[src/rtl/mips32_pkg.sv]
// Definitions shared across the mips32 core: instruction and memory widths
// and the state encoding of the host-side program loader.
package mips32_pkg;

    localparam int INSTR_W     = 32;
    localparam int IMEM_ADDR_W = 10;

    typedef enum logic [2:0] {
        IDLE,
        HDR_HI,
        HDR_LO,
        DATA,
        DONE
    } loader_state_t;

endpackage

[src/rtl/word_assembler.sv]
// Packs accepted stream bytes MSB-first into 32-bit instruction words and
// flags the byte that completes each word.
module word_assembler
    import mips32_pkg::*;
(
    input  logic               clk_x,
    input  logic               rst_n_x,
    input  logic               i_clear,
    input  logic               i_accept,
    input  logic [7:0]         i_byte,
    output logic [INSTR_W-1:0] o_word,
    output logic               o_word_done
);

    logic [1:0]  r_cnt;
    logic [23:0] r_shift;

    always_ff @(posedge clk_x or negedge rst_n_x) begin
        if (!rst_n_x) begin
            r_cnt   <= '0;
            r_shift <= '0;
        end else if (i_clear) begin
            r_cnt   <= '0;
        end else if (i_accept) begin
            r_cnt   <= r_cnt + 2'd1;
            r_shift <= {r_shift[15:0], i_byte};
        end
    end

    // The completing byte is merged combinationally so the word is ready in its accept cycle.
    assign o_word      = {r_shift, i_byte};
    assign o_word_done = i_accept && (r_cnt == 2'd3);

endmodule

[src/rtl/imem_loader.sv]
// Host-side program loader: parses a counted big-endian byte stream, writes the
// words into instruction memory and holds the core until the load completes.
module imem_loader
    import mips32_pkg::*;
#(
    parameter int ADDR_W    = IMEM_ADDR_W,
    parameter int DATA_W    = INSTR_W,
    parameter int LOAD_BASE = 0
) (
    input  logic              clk_x,
    input  logic              rst_n_x,
    input  logic              start,
    input  logic [7:0]        in_data,
    input  logic              in_valid,
    output logic              in_ready,
    output logic              im_we,
    output logic [ADDR_W-1:0] im_addr,
    output logic [DATA_W-1:0] im_wdata,
    output logic              cpu_run,
    output logic              busy,
    output logic              err_ovf,
    output logic [ADDR_W:0]   words_loaded
);

    localparam logic [ADDR_W:0] WL_MAX = {1'b1, {ADDR_W{1'b0}}};

    loader_state_t      r_state;
    loader_state_t      w_state_next;
    logic [15:0]        r_n;
    logic [15:0]        r_idx;
    logic               w_accept;
    logic               w_session_start;
    logic               w_word_done;
    logic               w_last_word;
    logic               w_in_range;
    logic               w_write;
    logic [31:0]        w_addr_full;
    logic [INSTR_W-1:0] w_word;

    assign w_accept        = in_valid && in_ready;
    assign w_session_start = (r_state == IDLE) && start;
    // Full-width address so words past the top of memory are detected, never wrapped.
    assign w_addr_full     = 32'(LOAD_BASE) + {16'd0, r_idx};
    assign w_in_range      = w_addr_full <= 32'((2 ** ADDR_W) - 1);
    assign w_last_word     = (r_idx == r_n - 16'd1);
    assign w_write         = w_word_done && w_in_range;

    word_assembler u_word_assembler (
        .clk_x       (clk_x),
        .rst_n_x     (rst_n_x),
        .i_clear     (w_session_start),
        .i_accept    (w_accept && (r_state == DATA)),
        .i_byte      (in_data),
        .o_word      (w_word),
        .o_word_done (w_word_done)
    );

    always_ff @(posedge clk_x or negedge rst_n_x) begin
        if (!rst_n_x) r_state <= IDLE;
        else          r_state <= w_state_next;
    end

    always_comb begin
        w_state_next = r_state;
        case (r_state)
            IDLE:    if (start) w_state_next = HDR_HI;
            HDR_HI:  if (w_accept) w_state_next = HDR_LO;
            HDR_LO:  if (w_accept) w_state_next = ({r_n[15:8], in_data} == 16'd0) ? DONE : DATA;
            DATA:    if (w_word_done && w_last_word) w_state_next = DONE;
            DONE:    w_state_next = IDLE;
            default: w_state_next = IDLE;
        endcase
    end

    always_ff @(posedge clk_x or negedge rst_n_x) begin
        if (!rst_n_x) begin
            in_ready     <= 1'b0;
            im_we        <= 1'b0;
            im_addr      <= '0;
            im_wdata     <= '0;
            cpu_run      <= 1'b0;
            busy         <= 1'b0;
            err_ovf      <= 1'b0;
            words_loaded <= '0;
            r_n          <= '0;
            r_idx        <= '0;
        end else begin
            in_ready <= (w_state_next == HDR_HI) || (w_state_next == HDR_LO) ||
                        (w_state_next == DATA);
            im_we    <= w_write;
            if (w_write) begin
                im_addr  <= w_addr_full[ADDR_W-1:0];
                im_wdata <= w_word;
            end
            if (w_session_start) begin
                cpu_run      <= 1'b0;
                busy         <= 1'b1;
                err_ovf      <= 1'b0;
                words_loaded <= '0;
                r_idx        <= '0;
            end
            if (r_state == DONE) begin
                busy    <= 1'b0;
                cpu_run <= 1'b1;
            end
            if (w_accept && (r_state == HDR_HI)) r_n[15:8] <= in_data;
            if (w_accept && (r_state == HDR_LO)) r_n[7:0]  <= in_data;
            if (w_word_done) begin
                r_idx <= r_idx + 16'd1;
                if (!w_in_range) err_ovf <= 1'b1;
            end
            if (w_write && (words_loaded != WL_MAX)) words_loaded <= words_loaded + 1'b1;
        end
    end

endmodule

[config.mk]
export PLATFORM = ihp-sg13g2
export DESIGN_NAME = imem_loader
export DESIGN_NICKNAME = d
export VERILOG_FILES = /design/src/rtl/mips32_pkg.sv /design/src/rtl/word_assembler.sv /design/src/rtl/imem_loader.sv
export SDC_FILE = /design/constraint.sdc
export NUM_CORES = 1
export LEC_CHECK = 0
export ABC_AREA = 1
export BUFFER_PORTS_ARGS = -buffer_cell sg13g2_buf_1
export CORE_AREA = 30 30 189 192
export CTS_BUF_LIST = sg13g2_buf_2 sg13g2_buf_4 sg13g2_buf_8
export DETAILED_ROUTE_END_ITERATION = 16
export DIE_AREA = 0 0 219 222
export SYNTH_ARGS = -nofsm -noshare
export SYNTH_HDL_FRONTEND = slang
export SYNTH_HIERARCHICAL = 1
export SYNTH_SLANG_ARGS = --single-unit
[constraint.sdc]
create_clock -name clk_x -period 1.7 [get_ports clk_x]
set_clock_uncertainty 0.05 [all_clocks]
set_input_delay 0.17 -clock clk_x [delete_from_list [all_inputs] [get_ports clk_x]]
set_output_delay 0.17 -clock clk_x [all_outputs]
set_load 0.005 [all_outputs]
### Yosys cells after proc, flatten, opt, wreduce, memory -nomap -nowiden

Cells that the tools add are included.

| cells by class | value |
|---|---|
| add/subtract/negate cells | 4 |
| $lt $le $gt $ge | 1 |
| eq/ne operators | 10 |
| bitwise logic cells | 1 |
| muxes and demuxes | 19 |
| reduce and logical (&&, ||, !) cells | 18 |

Operators by type and width:

| operator | number |
|---|---|
| 2-to-1 mux 16 bit | 2 |
| 2-to-1 mux 11 bit | 2 |
| adder 16 x 1 -> 16 bit (second input constant) | 1 |
| == test 16 bit | 1 |
| <= comparator 16 x 10 -> 1 bit (second input constant) | 1 |
| zero test 16 bit | 1 |
| subtractor 16 x 1 -> 16 bit (second input constant) | 1 |
| 2-to-1 mux 3 bit | 5 |
| == test 3 x 2 -> 1 bit (second input constant) | 4 |
| one-hot mux 3 bit (4 select lines) | 1 |
| adder 11 x 1 -> 11 bit (second input constant) | 1 |
| != test 11 bit (second input constant) | 1 |
| logical AND 1 bit | 9 |
| nonzero test 2 bit | 4 |
| 2-to-1 mux 1 bit | 7 |
| == test 3 x 1 -> 1 bit (second input constant) | 2 |
| 2-to-1 mux 2 bit | 2 |
| == test 3 bit (second input constant) | 1 |
| zero test 3 bit | 1 |
| adder 2 x 1 -> 2 bit (second input constant) | 1 |
| == test 2 bit (second input constant) | 1 |
| logical OR 1 bit | 2 |
| AND reduction 2 bit | 1 |
| inverter 1 bit | 1 |

| storage, ports and cells | value |
|---|---|
| word-level logic and storage cells | 67 |
| input bits | 12 |
| output and inout port bits | 58 |
| bits in registers | 119 |

### Depth between registers and ports, before layout

Gate-level depths: netlist of the first run.

| logic depth | value |
|---|---|
| word-level depth | 9 |
| depth in mapped cells | 20 |
| gate-level depth less buffers | 19 |

### Modules after synthesis

The synthesis of the first run kept the hierarchy.

Modules (own cells, without submodules):

| module | seq. area each (µm²) | cells an instance | area an instance (µm²) | times used |
|---|---|---|---|---|
| imem_loader | 4556.0 | 454 | 7959.7 | 1 |
| word_assembler | 1273.7 | 115 | 1959.6 | 1 |

### Worst setup path after synthesis of the first run

No wires, ideal clock.

| timing | value |
|---|---|
| path type | register to register |
| start | register r_state[0] |
| end | register words_loaded[10] |
| cell stages (with the launch flop) | 19 |
| path buffers | 2 |
| library setup time | 123 ps |
| setup slack | -57 ps |
| data required time | 1527 ps |
| arrival | 1584 ps |
| period minus slack after synthesis | 1757 ps |
| path through | dfrbpq_1 inv_1 nor3_1 inv_1 nor2_1 nand3_1 inv_1 buf_1 nand2_1 buf_2 inv_2 nand2_2 nor2b_1 nand2_1 nor2b_1 nand2_2 nor2b_2 a21oi_1 a21oi_1 |

| between the ends | value |
|---|---|
| cells in the longest elaborated chain, start to end | 6 |
| elaborated cells on any way between the ends | 9 |
| those cells by class | eq/ne: 1; mux: 1; reduce/logical: 7 |

Ends and longest elaborated chain:

| what | RTL line | RTL |
|---|---|---|
| start: declaration | imem_loader.sv:27 | `loader_state_t r_state;` |
| start signal: assignment | imem_loader.sv:60 | `else r_state <= w_state_next;` |
| == test 3 x 2 -> 1 bit * | imem_loader.sv:52 | `.i_accept (w_accept && (r_state == DATA)),` |
| logical AND 1 bit * | imem_loader.sv:52 |  |
| logical AND 1 bit * | word_assembler.sv:32 | `assign o_word_done = i_accept && (r_cnt == 2'd3);` |
| via w_word_done | imem_loader.sv:33 | `logic w_word_done;` |
| logical AND 1 bit * | imem_loader.sv:46 | `assign w_write = w_word_done && w_in_range;` |
| via w_write | imem_loader.sv:36 | `logic w_write;` |
| logical AND 1 bit * | imem_loader.sv:112 | `if (w_write && (words_loaded != WL_MAX)) words_loaded <= words_loaded + 1'b1;` |
| 2-to-1 mux 11 bit or nonzero test 2 bit (tied branches) | n/a |  |
| end signal: assignment | imem_loader.sv:112 |  |
| end: declaration | imem_loader.sv:22 | `output logic [ADDR_W:0] words_loaded` |

Mark *: on every way through the listed nets, which the timed path passes. The rest lies on a longest branch.
A chain may end at the register's enable or synchronous reset.

### Worst setup path after layout of the first run

| timing | value |
|---|---|
| start | register r_state[0] |
| end | register in_ready |

| between the ends | value |
|---|---|
| cells in the longest elaborated chain, start to end | 9 |
| elaborated cells on any way between the ends | 17 |
| those cells by class | eq/ne: 6; mux: 5; reduce/logical: 6 |

Ends and longest elaborated chain:

| what | RTL line | RTL |
|---|---|---|
| == test 3 x 2 -> 1 bit * | imem_loader.sv:52 |  |
| logical AND 1 bit * | imem_loader.sv:52 |  |
| logical AND 1 bit * | word_assembler.sv:32 |  |
| via w_word_done | imem_loader.sv:33 |  |
| logical AND 1 bit * | imem_loader.sv:69 | `DATA: if (w_word_done && w_last_word) w_state_next = DONE;` |
| 2-to-1 mux 3 bit * | imem_loader.sv:69 |  |
| one-hot mux 3 bit (4 select lines) * | imem_loader.sv:65 | `case (r_state)` |
| == test 3 x 1 -> 1 bit or == test 3 x 2 -> 1 bit (tied branches) | imem_loader.sv:88 | `in_ready <= (w_state_next == HDR_HI) \|\| (w_state_next == HDR_LO) \|\|` |
| logical OR 1 bit | imem_loader.sv:88 |  |
| logical OR 1 bit * | imem_loader.sv:88 |  |
| end signal: assignment | imem_loader.sv:88 |  |
| end: declaration | imem_loader.sv:15 | `output logic in_ready,` |

Marked as above.

==> impl_results.rst, run 1 <==
.. list-table::
   :header-rows: 1

   * - Metric
     - Value
   * - Required time at the endpoint of the critical path
     - around 1.8 ns
   * - WHS Path Cells
     - 3
   * - Worst hold endpoint
     - busy$_DFFE_PN0P_
   * - Power share of the clock group
     - 0.339
   * - Final standard cell count with taps included and fillers excluded
     - between 700 and 800
   * - Post-synthesis cell area
     - approximately 9900 um^2
   * - Clock-pin transition on the worst setup and hold timing paths
     - ~0.02 ns
   * - Setup slack after layout
     - -0.0243 ns
   * - Area of the die
     - between 40000 and 50000 um^2
   * - Top-area cell type share of the netlist area
     - 0.588
   * - Via count of the first global-routing pass
     - 4448
   * - Crit path max fanout
     - 3
   * - WP buf/inv
     - 4
   * - Internal power
     - around 7 mW
   * - CTS sink cnt
     - approximately 120
   * - Library cell occupying the most area in the post-synthesis netlist
     - dfrbpq_1
   * - Area of all sequential standard cells
     - between 5000 and 6000 um^2
   * - ANT nets after route
     - 0
   * - Critical path endpoint category
     - flip-flop
   * - Metal4 layer usage reported by global route
     - 0.000908
   * - Last weighted congestion value of the routability-driven placer
     - approximately 0.51
   * - Portion of total power attributed to sequential cells
     - 0.524
   * - Final critical path time including I/O delays and setup
     - around 1.7 ns
   * - Post-DP Area
     - 10700 um^2
   * - Fraction of the mapped netlist area in compound gates
     - 0.0867
   * - Fraction of power spent switching nets
     - 0.209
   * - Family with the most delay on the worst path
     - simple AND/OR/NAND/NOR gates
   * - H-tree depth
     - 5
   * - Net count after synthesis
     - 581
   * - Path type of the worst min-delay path
     - in -> reg
   * - Port buffer count
     - around 70
   * - Global Route Metal2 Usage
     - 0.144
   * - Critical Path AT
     - roughly 1.8 ns
   * - Final cycle utilization of the critical path
     - 1.01
   * - R2R Setup Slk
     - -0.02 ns
   * - Worst r2r path cells
     - 20
   * - TAP cells
     - 0
   * - DRC violations left
     - 0
   * - Largest family of logic cells by synthesized area
     - simple AND/OR/NAND/NOR gates
   * - GR Util Metal3
     - 0.0741
   * - # hold bufs at CTS
     - 0
   * - Final HPWL from detailed placement
     - around 14000 um
   * - Number of instances in the synthesized netlist
     - around 570
   * - Area fraction in and, or, nand and nor cells after synthesis
     - 0.176
   * - Fillers
     - between 1000 and 1500
   * - Largest net degree at the start of global routing
     - 17
   * - PD cells
     - approximately 740 nW/um^2
   * - Total global routing track utilization
     - 0.0526
   * - Vias per Instance
     - 5.68
   * - Final Max Slew Viols
     - 0
   * - Slowest cell on the critical path
     - dfrbpq_2
   * - Area used by multi-input combinational logic
     - ~3500 um^2
   * - Number of nets at the end of the flow
     - 770
   * - Worst Max-Slew Pin Slew
     - around 0.27 ns
   * - Total count of hold-check failures in the final report
     - 0
   * - Max-cap check violation count
     - 0
   * - Worst setup slack before clock tree synthesis
     - -0.0124 ns
   * - Result of the run
     - finished with violations
   * - Area of the core
     - approximately 25000 um^2
   * - Post-Layout Inst Area
     - 12200 um^2
   * - Max frequency
     - approximately 580 MHz
   * - Mapped Avg Cell Area
     - about 17 um^2
   * - Share of layout cells above drive strength 1
     - 0.136
   * - Worst hold slack
     - around 0.053 ns
   * - Buffer cell driving the clock tree root
     - buf_8
   * - Max-Slew Margin vs Limit
     - 0.892
   * - Area overhead of the layout relative to synthesis
     - 23.0%
   * - Rows
     - 42
   * - Number of distinct standard cells referenced by the synthesized netlist
     - 29
   * - Yosys warning total
     - 4
   * - Synth Register Bits
     - 119
   * - Share of synthesized area occupied by flip-flops and latches
     - 0.588
   * - Setup repair after global routing missed its margin
     - yes
   * - Initial core utilization
     - 0.394
   * - Clock Latency Late Sink
     - ~0.3 ns
   * - Routed via count
     - roughly 4300
   * - Clock Tree Buf Depth
     - 3
   * - Finish-stage setup viols
     - 3
   * - Leak pwr
     - just under 900 nW
   * - Kind of critical path
     - reg -> reg
   * - Net switching power of the design
     - between 1.5 and 2 mW
   * - Worst path max stage delay
     - 0.20 ns
   * - Final core utilization
     - 0.485
   * - Top-level port count
     - 70
   * - Violations in the final reports
     - max-fanout violations, negative setup slack
   * - Type of element launching the critical path
     - flip-flop
   * - First-pass GRT wire length
     - a little under 30000 um
   * - Die extent in y
     - 222 um
   * - Total grt overflow
     - 0
   * - Gr busiest metal
     - Metal2
   * - Max-fanout violation count
     - 1
   * - Total detailed-routing wirelength
     - between 15000 and 20000 um
   * - Cts bufs inserted
     - between 40 and 50
   * - Drt pass-1 iters
     - 4
   * - Violation count after the first detailed-routing iteration
     - between 200 and 300
   * - Multiplexer fraction of the synthesized cell area
     - 0.0604
   * - Xor-xnor portion of the synthesized cell area
     - 0.0263
   * - Horizontal die dimension
     - between 200 and 250 um
   * - CP Depth
     - 20
   * - Worst IR Drop VDD
     - 8.29 mV
   * - Critical R2R Capture
     - in_ready$_DFF_PN0_
   * - Critical path, cell by cell
     - inv_4 > nor3_2 > buf_2 > inv_2 > nor2_2 > nand3_1 > inv_1 > nand2_1 > nor2_1 > nand2_1 > nor2_1 > nand2_1 > nor2_1 > nand2_1 > nor2_1 > nand3_1 > nor2b_2 > nand3_1 > nand2_2 > nand3_1
   * - Hold Path Origin
     - start
   * - Final antenna diode count
     - 0
   * - Share of power burned in combinational logic
     - 0.137
   * - Critical register-to-register path startpoint
     - r_state[0]$_DFF_PN0_
   * - Number of cells after detailed placement
     - 679
   * - Wire length per cell
     - roughly 24 um
   * - Leading post-synthesis cells by cell area
     - dfrbpq_1 (59%), nand2_1 (7.0%), mux2_1 (6.0%), o21ai_1 (5.4%), inv_1 (3.9%)
   * - CTS tree
     - done
   * - Antenna violations before repair
     - 0
[cells by family (layout without fill, tap and decap cells)]
family,count (synthesis),count (layout)
multiplexers,33,33
AND/OR/NAND/NOR,207,207
AO/OA/AOI/OAI,93,93
XOR/XNOR,18,18
flip-flops,119,119
buffers and inverters,99,295
[sequential cells by signal (all words and copies together) (netlist names), 2 cells and up]
name,flops
u_word_assembler/r_cnt,2
im_addr,10
u_word_assembler/r_shift,24
r_n,16
r_state,3
im_wdata,32
words_loaded,11
r_idx,16
[layout by cell type, fill, tap and decap left out, types with 2 or more instances in the layout]
master	synthesis	routed
a21oi_1	30	29
a221oi_1	2	2
buf_1	20	152
buf_2	1	8
buf_8	0	50
dfrbpq_1	119	117
dfrbpq_2	0	2
inv_1	71	75
inv_2	3	7
inv_8	2	2
mux2_1	33	33
nand2_1	96	92
nand2_2	10	14
nand2b_1	4	4
nand3_1	24	24
nand4_1	7	7
nor2_1	32	30
nor2_2	7	9
nor2b_1	6	4
nor2b_2	3	5
nor3_1	6	5
nor3_2	3	4
nor4_1	6	6
o21ai_1	59	59
xnor2_1	18	18
[worst min-delay path, delay by kind of cell]
kind                   cells  cell delay, ns
buffers and inverters      1            0.05
AOI/OAI and AO/OA          1            0.06
and+or+nand+nor            1            0.07
[timing repair]
item	in CTS	in global routing
resized for setup	2	19
pin swaps	3	6
setup endpoints to repair	2	36
gates cloned	0	0
setup buffers	17	13
[power groups by stage]
| stage | logic (mW) | clock network [mW] | registers [mW] |
|---|---|---|---|
| 6_report | 1.24 | 3.06 | 4.73 |
| 5_1_grt | 1.42 | 3.24 | 4.78 |
| 4_1_cts | 1.21 | 3.09 | 4.73 |
| 3_5_place_dp | 1.14 | 0 | 4.75 |
| 3_3_place_gp | 1.11 | 0 | 4.74 |
| 2_1_floorplan | 0.834 | 0 | 4.67 |
[worst max-delay path by stage]
stage | endpoint | startpoint | slack, ns
2_1_floorplan | in_ready$_DFF_PN0_ | r_state[0]$_DFF_PN0_ | 0.02
3_3_place_gp | in_ready$_DFF_PN0_ | r_state[0]$_DFF_PN0_ | 0.05
3_5_place_dp | in_ready$_DFF_PN0_ | r_state[0]$_DFF_PN0_ | -0.01
4_1_cts | in_ready$_DFF_PN0_ | r_state[1]$_DFF_PN0_ | 0.005
5_1_grt | in_ready$_DFF_PN0_ | r_state[0]$_DFF_PN0_ | -0.24
6_report | in_ready$_DFF_PN0_ | r_state[0]$_DFF_PN0_ | -0.02
[synth_stat cells (all sizes together)]
master and instances:
mux2 33, nor2 39, a22oi 1, nor2b 9
nand4 7, buf 23, nor3 9, a21o 1
nor4 6, nand2 106, o21ai 59, inv 76
nand2b 5, nand3 24, xnor2 18, a21oi 30
and3 1, and2 1, a221oi 2, dfrbpq 119
[metrics by stage]
step,power [mW],TNS (ns)
detailed placement,5.89,-0.0124
global placement,5.85,0
floorplan,5.51,0
finish,9.03,-0.0487
CTS,9.04,0
global route,9.43,-1.07
[per-layer routing]
layer   wire length [um]  vias up
Metal2             10800     1920
Metal4               654        0
Metal5                 0        -
Metal1                 -     2336
Metal3              7300       92
[area by class of cell]
cell class / instances / area share
clock buffers: 49 / 0.0947
clock inverters: 9 / 0.00402
inverters: 76 / 0.0375
multi-input cells: 351 / 0.287
flip-flops and latches: 119 / 0.478
repair buffers: 161 / 0.0983
Power figures use the tool's default switching activity.
==> run 2, diff against run 1 <==
==> constraint.sdc (replaced) <==
create_clock -name clk_x -period 1.7 [get_ports clk_x]
set_clock_uncertainty 0.05 [all_clocks]
set_input_delay 0.085 -clock clk_x [delete_from_list [all_inputs] [get_ports clk_x]]
set_output_delay 0.085 -clock clk_x [all_outputs]
set_load 0.005 [all_outputs]
==> run 2 against run 1 <==
Final cell count down 0.13%. Maximum frequency rose by 2.8%. Worst setup slack improved by 0.046 ns. Via count increased by 0.83%. Utilization grew 0.26 points. Largest cell class unchanged. The flow finishes with violations (max-fanout violations). Die area unchanged. Combinational power about the same. Critical path depth shrank 1.
==> impl_results.rst, run 2 (synthesized netlist as in run 1, its figures left out) <==
.. list-table::
   :header-rows: 1

   * - Metric
     - Value
   * - Result of the run
     - finished with violations
   * - Violations in the final reports
     - max-fanout violations
   * - First-pass GRT wire length
     - 29000 um
   * - Metal2 wire length
     - 10900 um
   * - Cts bufs inserted
     - 49
   * - Post-Layout Inst Area
     - ~12000 um^2
   * - Max-fanout violation count
     - 1
   * - Post-DP Area
     - ~11000 um^2
   * - Final critical path time including I/O delays and setup
     - 1.68 ns
   * - Final Max Slew Viols
     - 0
   * - Initial core utilization
     - 0.394
   * - Final HPWL from detailed placement
     - around 14000 um
   * - Top library cells by usage in the layout, fill and taps aside
     - buf_1 (143), dfrbpq_1 (117), nand2_1 (90)
   * - Clock Tree Buf Depth
     - 3
   * - Path type of the worst min-delay path
     - in -> reg
   * - Max-cap check violation count
     - 0
   * - Finish-stage setup viols
     - 0
   * - Worst Max-Slew Pin Slew
     - around 0.33 ns
   * - Setup slack after layout
     - about 0.022 ns
   * - Worst setup slack before clock tree synthesis
     - ~0.0025 ns
   * - CTS tree
     - done
   * - Vias per Instance
     - ~5.7
   * - Area of the core
     - 25100 um^2
   * - Metal3 wire length
     - approximately 7500 um
   * - H-tree depth
     - 5
   * - TAP cells
     - 0
   * - Leak pwr
     - 880 nW
   * - Total length of routed Metal4 wires
     - around 310 um
   * - CTS sink cnt
     - 119
   * - Rows
     - 42
   * - Register bank with the most flops
     - im_wdata
   * - Final cycle utilization of the critical path
     - 0.987
   * - Most common cell after layout, fill and taps aside
     - buf_1
   * - Setup repair after global routing missed its margin
     - yes
   * - Area overhead of the layout relative to synthesis
     - 23.6%
   * - Area used by multi-input combinational logic
     - around 3500 um^2
   * - Critical path endpoint category
     - flip-flop
   * - Total global routing track utilization
     - 0.0516
   * - Total detailed-routing wirelength
     - about 19000 um
   * - Buffer cell driving the clock tree root
     - buf_8
   * - Type of element launching the critical path
     - flip-flop
   * - Wire length per cell
     - 24.5 um
   * - Share of layout cells above drive strength 1
     - 0.139
   * - Fillers
     - ~1500
   * - Max frequency
     - between 500 and 600 MHz
   * - Worst IR Drop VDD
     - around 13 mV
   * - Total grt overflow
     - 0
   * - ANT nets after route
     - 0
   * - Clock-pin transition on the worst setup and hold timing paths
     - 0.02 ns
   * - DRC violations left
     - 0
   * - Largest net degree at the start of global routing
     - 17
   * - Top-level port count
     - 70
   * - Crit path max fanout
     - 3
   * - Required time at the endpoint of the critical path
     - roughly 1.8 ns
   * - Clock Latency Late Sink
     - about 0.3 ns
   * - Final antenna diode count
     - 0
   * - Critical Path AT
     - about 1.8 ns
   * - Largest registers in the final layout
     - im_wdata: 32 flops, u_word_assembler/r_shift: 24 flops
   * - Horizontal die dimension
     - roughly 220 um
   * - Via count of the first global-routing pass
     - 4489
   * - Area of the die
     - a little under 50000 um^2
   * - Area of all sequential standard cells
     - just under 6000 um^2
   * - Kind of critical path
     - reg -> reg
   * - Drt pass-1 iters
     - 4
   * - Total count of hold-check failures in the final report
     - 0
   * - Port buffer count
     - 69
   * - Number of nets at the end of the flow
     - between 700 and 800
   * - Antenna violations before repair
     - 0
   * - Max-Slew Margin vs Limit
     - 0.870
   * - PD cells
     - 735 nW/um^2
   * - Last weighted congestion value of the routability-driven placer
     - approximately 0.51
   * - Routed via count
     - 4384
   * - Violation count after the first detailed-routing iteration
     - about 220
   * - Die extent in y
     - approximately 220 um
   * - Flip-flop count of the largest register after layout
     - 32
==> run 2: worst max-delay path: stages (launching register included) <==
cell,delay (ns)
dfrbpq_1,0.18
inv_2,0.04
nor3_2,0.11
inv_2,0.05
nor2_2,0.06
nand3_1,0.12
inv_2,0.05
nand2_2,0.05
nor2_2,0.06
nand2_2,0.06
nor2_2,0.06
nand2_2,0.05
nor2_2,0.07
nand2_2,0.06
nor2_2,0.05
nand3_1,0.08
nor2b_2,0.06
nand3_1,0.14
nand2_2,0.08
nand3_1,0.07
==> run 2: final timing paths <==
check                                  startpoint                                    end  slack (ns)  cells past startpoint
hold / removal                           in_valid  u_word_assembler/r_cnt[1]$_DFFE_PN0P_        0.12                      5
setup / recovery             r_state[1]$_DFF_PN0_                     in_ready$_DFF_PN0_        0.02                     19
setup reg to reg             r_state[1]$_DFF_PN0_                     in_ready$_DFF_PN0_        0.02                     19
min in group asynchronous                 rst_n_x                   r_state[0]$_DFF_PN0_        0.22                      2
hold reg to reg            im_addr[4]$_DFFE_PN0P_                 im_addr[4]$_DFFE_PN0P_        0.23                      2
max in group asynchronous                 rst_n_x            words_loaded[8]$_DFFE_PN0P_        1.00                      3
==> run 2: what timing repair did <==
item                                    4_1_cts  5_1_grt
endpoints found under the setup margin        1       24
hold buffers                                  9        0
endpoints found under the hold margin        19        0
setup buffers                                 0       20
gates resized for setup                       0       22
pin swaps                                     1       14
==> run 2: per-layer routing <==
| layer | part of all wire | up-vias | global-route usage |
|---|---|---|---|
| Metal3 | 0.40 | 54 | 0.0766 |
| Metal2 | 0.58 | 1985 | 0.136 |
| Metal4 | 0.016 | 0 | 0.000726 |
| Metal5 | 0 | - | 0 |
| Metal1 | - | 2345 | - |
==> run 2: area by class of cell <==
class	instances	area share
clock buffers	49	0.0942
clock inverters	9	0.00399
inverters	76	0.0368
multi-input cells	351	0.287
flip-flops and latches	119	0.476
repair buffers	160	0.103
==> run 2: report_power, final <==
group	switching, mW	internal [mW]	total [mW]
sequential	0.248	4.48	4.73
clock	0.958	2.12	3.08
combinational	0.697	0.519	1.22
total	1.90	7.11	9.02
==> run 2: per-stage QoR <==
| step | TNS (ns) | power (mW) | hold WS, ns | cells | util |
|---|---|---|---|---|---|
| 6_report | 0 | 9.02 | 0.121 | 764 | 0.488 |
| 3_3_place_gp | 0 | 5.84 | 0.225 | 677 | 0.426 |
| 3_5_place_dp | 0 | 5.89 | 0.230 | 677 | 0.426 |
| 2_1_floorplan | 0 | 5.51 | 0.132 | 569 | - |
| 5_1_grt | -0.871 | 9.40 | 0.154 | 764 | 0.488 |
| 4_1_cts | 0 | 9.00 | 0.109 | 744 | 0.479 |
==> run 3, diff against run 2 <==
--- a/config.mk
+++ b/config.mk
@@ -7,10 +7,11 @@
 export LEC_CHECK = 0
 export ABC_AREA = 1
 export BUFFER_PORTS_ARGS = -buffer_cell sg13g2_buf_1
-export CORE_AREA = 30 30 189 192
+export CORE_AREA = 30 30 168 171
 export CTS_BUF_LIST = sg13g2_buf_2 sg13g2_buf_4 sg13g2_buf_8
 export DETAILED_ROUTE_END_ITERATION = 16
-export DIE_AREA = 0 0 219 222
+export DIE_AREA = 0 0 198 201
+export PLACE_DENSITY = 0.78
 export SYNTH_ARGS = -nofsm -noshare
 export SYNTH_HDL_FRONTEND = slang
 export SYNTH_HIERARCHICAL = 1
==> run 3 against run 2 <==
The flow finishes with violations (max-fanout violations, negative setup slack). First-iteration DRC count is 30% higher. Sequential power about the same. Flip-flop and latch count did not move. Combinational power is 17% higher. Count of clock-buffer cells in the layout unchanged. Critical path depth increased by 2. Sequential share of layout area is 0.67 points lower. Critical endpoint is now r_state[2]$_DFF_PN0_.
==> impl_results.rst, run 3 (synthesized netlist as in run 1, its figures left out) <==
.. list-table::
   :header-rows: 1

   * - Metric
     - Value
   * - Result of the run
     - finished with violations
   * - Violations in the final reports
     - max-fanout violations, negative setup slack
   * - Violation count after the first detailed-routing iteration
     - between 200 and 300
   * - Antenna violations before repair
     - 0
   * - H-tree depth
     - 5
   * - Worst IR Drop VDD
     - 12.9 mV
   * - Setup repair after global routing missed its margin
     - yes
   * - Buffer cell driving the clock tree root
     - buf_8
   * - Vias per Instance
     - around 6
   * - ANT nets after route
     - 0
   * - Max-fanout violation count
     - 1
   * - Post-Layout Inst Area
     - 12400 um^2
   * - Port buffer count
     - 69
   * - Final Max Slew Viols
     - 0
   * - Via count of the first global-routing pass
     - 4444
   * - Cts bufs inserted
     - 49
   * - Fillers
     - slightly above 900
   * - First-pass GRT wire length
     - 29900 um
   * - Die extent in y
     - 201 um
   * - Top-level port count
     - 70
   * - Crit path max fanout
     - 2
   * - TAP cells
     - 0
   * - Worst r2r path cells
     - 21
   * - Worst setup slack before clock tree synthesis
     - -0.0316 ns
   * - Critical R2R Capture
     - r_state[2]$_DFF_PN0_
   * - Area used by multi-input combinational logic
     - 3520 um^2
   * - WHS Path Cells
     - 5
   * - Worst Max-Slew Pin Slew
     - roughly 0.28 ns
   * - Total detailed-routing wirelength
     - 19900 um
   * - Finish-stage setup viols
     - 4
   * - PD cells
     - roughly 740 nW/um^2
   * - Area of the die
     - roughly 40000 um^2
   * - Critical register-to-register path startpoint
     - r_state[1]$_DFF_PN0_
   * - Area overhead of the layout relative to synthesis
     - 25.4%
   * - Total count of hold-check failures in the final report
     - 0
   * - Register bank with the most flops
     - im_wdata
   * - Design Power
     - 9.25 mW
   * - Worst hold endpoint
     - u_word_assembler/r_cnt[1]$_DFFE_PN0P_
   * - CTS tree
     - done
   * - Share of layout cells above drive strength 1
     - 0.140
   * - Required time at the endpoint of the critical path
     - roughly 1.8 ns
   * - Max frequency
     - 550 MHz
   * - Hold Path Origin
     - in_valid
   * - Max-cap check violation count
     - 0
   * - Leak pwr
     - 517 nW
   * - Post-DP Area
     - roughly 11000 um^2
   * - DRC violations left
     - 0
   * - Total global routing track utilization
     - 0.0661
   * - Critical path endpoint category
     - flip-flop
   * - Largest registers in the final layout
     - im_wdata: 32 flops, u_word_assembler/r_shift: 24 flops
   * - Number of nets at the end of the flow
     - between 700 and 800
   * - Last weighted congestion value of the routability-driven placer
     - 0.521
   * - Type of element launching the critical path
     - flip-flop
   * - Clock Latency Late Sink
     - around 0.3 ns
   * - Setup slack after layout
     - -0.119 ns
   * - Final HPWL from detailed placement
     - between 10000 and 15000 um
   * - Final cycle utilization of the critical path
     - 1.07
   * - Wire length per cell
     - roughly 25 um
   * - R2R Setup Slk
     - -0.12 ns
   * - Final antenna diode count
     - 0
   * - Final critical path time including I/O delays and setup
     - 1.82 ns
   * - Top library cells by usage in the layout, fill and taps aside
     - buf_1 (160), dfrbpq_1 (116), nand2_1 (90)
   * - Flip-flop count of the largest register after layout
     - 32
   * - Area of all sequential standard cells
     - roughly 6000 um^2
   * - Horizontal die dimension
     - around 200 um
   * - Total grt overflow
     - 0
   * - Clock-pin transition on the worst setup and hold timing paths
     - approximately 0.020 ns
   * - Initial core utilization
     - 0.515
   * - Critical Path AT
     - ~1.9 ns
   * - Drt pass-1 iters
     - 7
   * - Most common cell after layout, fill and taps aside
     - buf_1
   * - Path type of the worst min-delay path
     - in -> reg
   * - Max-Slew Margin vs Limit
     - 0.888
   * - Kind of critical path
     - reg -> reg
   * - Clock Tree Buf Depth
     - 3
   * - Rows
     - 37
   * - Worst hold slack
     - 0.141 ns
   * - Routed via count
     - around 4700
   * - Area of the core
     - just under 20000 um^2
   * - CTS sink cnt
     - around 120
   * - Largest net degree at the start of global routing
     - 17
-- run 3: final cells by class --
class	instances	share of cell area
inverter	76	0.0362
clock buffer	49	0.0929
timing repair buffer	181	0.115
clock inverter	9	0.00394
sequential	119	0.469
multi-input combinational	351	0.283
-- run 3: routing by layer --
| layer | vias up | wire, um | GRT usage |
|---|---|---|---|
| Metal5 | - | 61 | 0 |
| Metal4 | 8 | 735 | 0.00181 |
| Metal3 | 143 | 7600 | 0.0925 |
| Metal2 | 2139 | 11600 | 0.181 |
| Metal1 | 2383 | - | - |
-- run 3: what timing repair did --
item	in CTS	in global routing
hold buffers	9	0
hold endpoints to repair	16	0
endpoints found under the setup margin	3	39
gates resized for setup	1	22
pin swaps	7	16
setup buffers	5	46
-- run 3: worst max path at each step --
| stage | slack (ns) | end | start | cells past startpoint |
|---|---|---|---|---|
| after floorplan | 0.02 | in_ready$_DFF_PN0_ | r_state[0]$_DFF_PN0_ | 20 |
| after global placement | 0.04 | in_ready$_DFF_PN0_ | r_state[0]$_DFF_PN0_ | 19 |
| after detailed placement | -0.03 | r_state[2]$_DFF_PN0_ | r_n[1]$_DFFE_PN0P_ | 12 |
| after CTS | 0.005 | r_state[2]$_DFF_PN0_ | r_state[0]$_DFF_PN0_ | 18 |
| after global routing | -0.24 | r_state[2]$_DFF_PN0_ | r_state[1]$_DFF_PN0_ | 21 |
| final | -0.12 | r_state[2]$_DFF_PN0_ | r_state[1]$_DFF_PN0_ | 21 |
-- run 3: stage by stage --
stage	setup TNS, ns	cells	util
finish	-0.229	785	0.646
global route	-1.21	785	0.646
CTS	0	741	0.626
detailed placement	-0.0484	669	0.554
global placement	0	669	0.554
floorplan	0	569	-
-- run 3: worst max-delay path, stage by stage (launching register included) --
cell and delay [ns]:
dfrbpq_2 0.19, inv_2 0.03, nor3_2 0.11, inv_2 0.05, buf_1 0.07, buf_1 0.07
buf_1 0.06, buf_1 0.07, buf_1 0.07, buf_1 0.07, buf_1 0.06, buf_1 0.07
buf_1 0.08, buf_1 0.07, buf_1 0.06, buf_1 0.07, buf_1 0.07, buf_1 0.07
buf_1 0.07, buf_1 0.06, buf_1 0.06, o21ai_1 0.11
-- run 3: power breakdown --
part / switching (mW) / internal (mW)
clock network: 0.958 / 2.12
logic: 0.808 / 0.627
registers: 0.256 / 4.48
total: 2.02 / 7.22
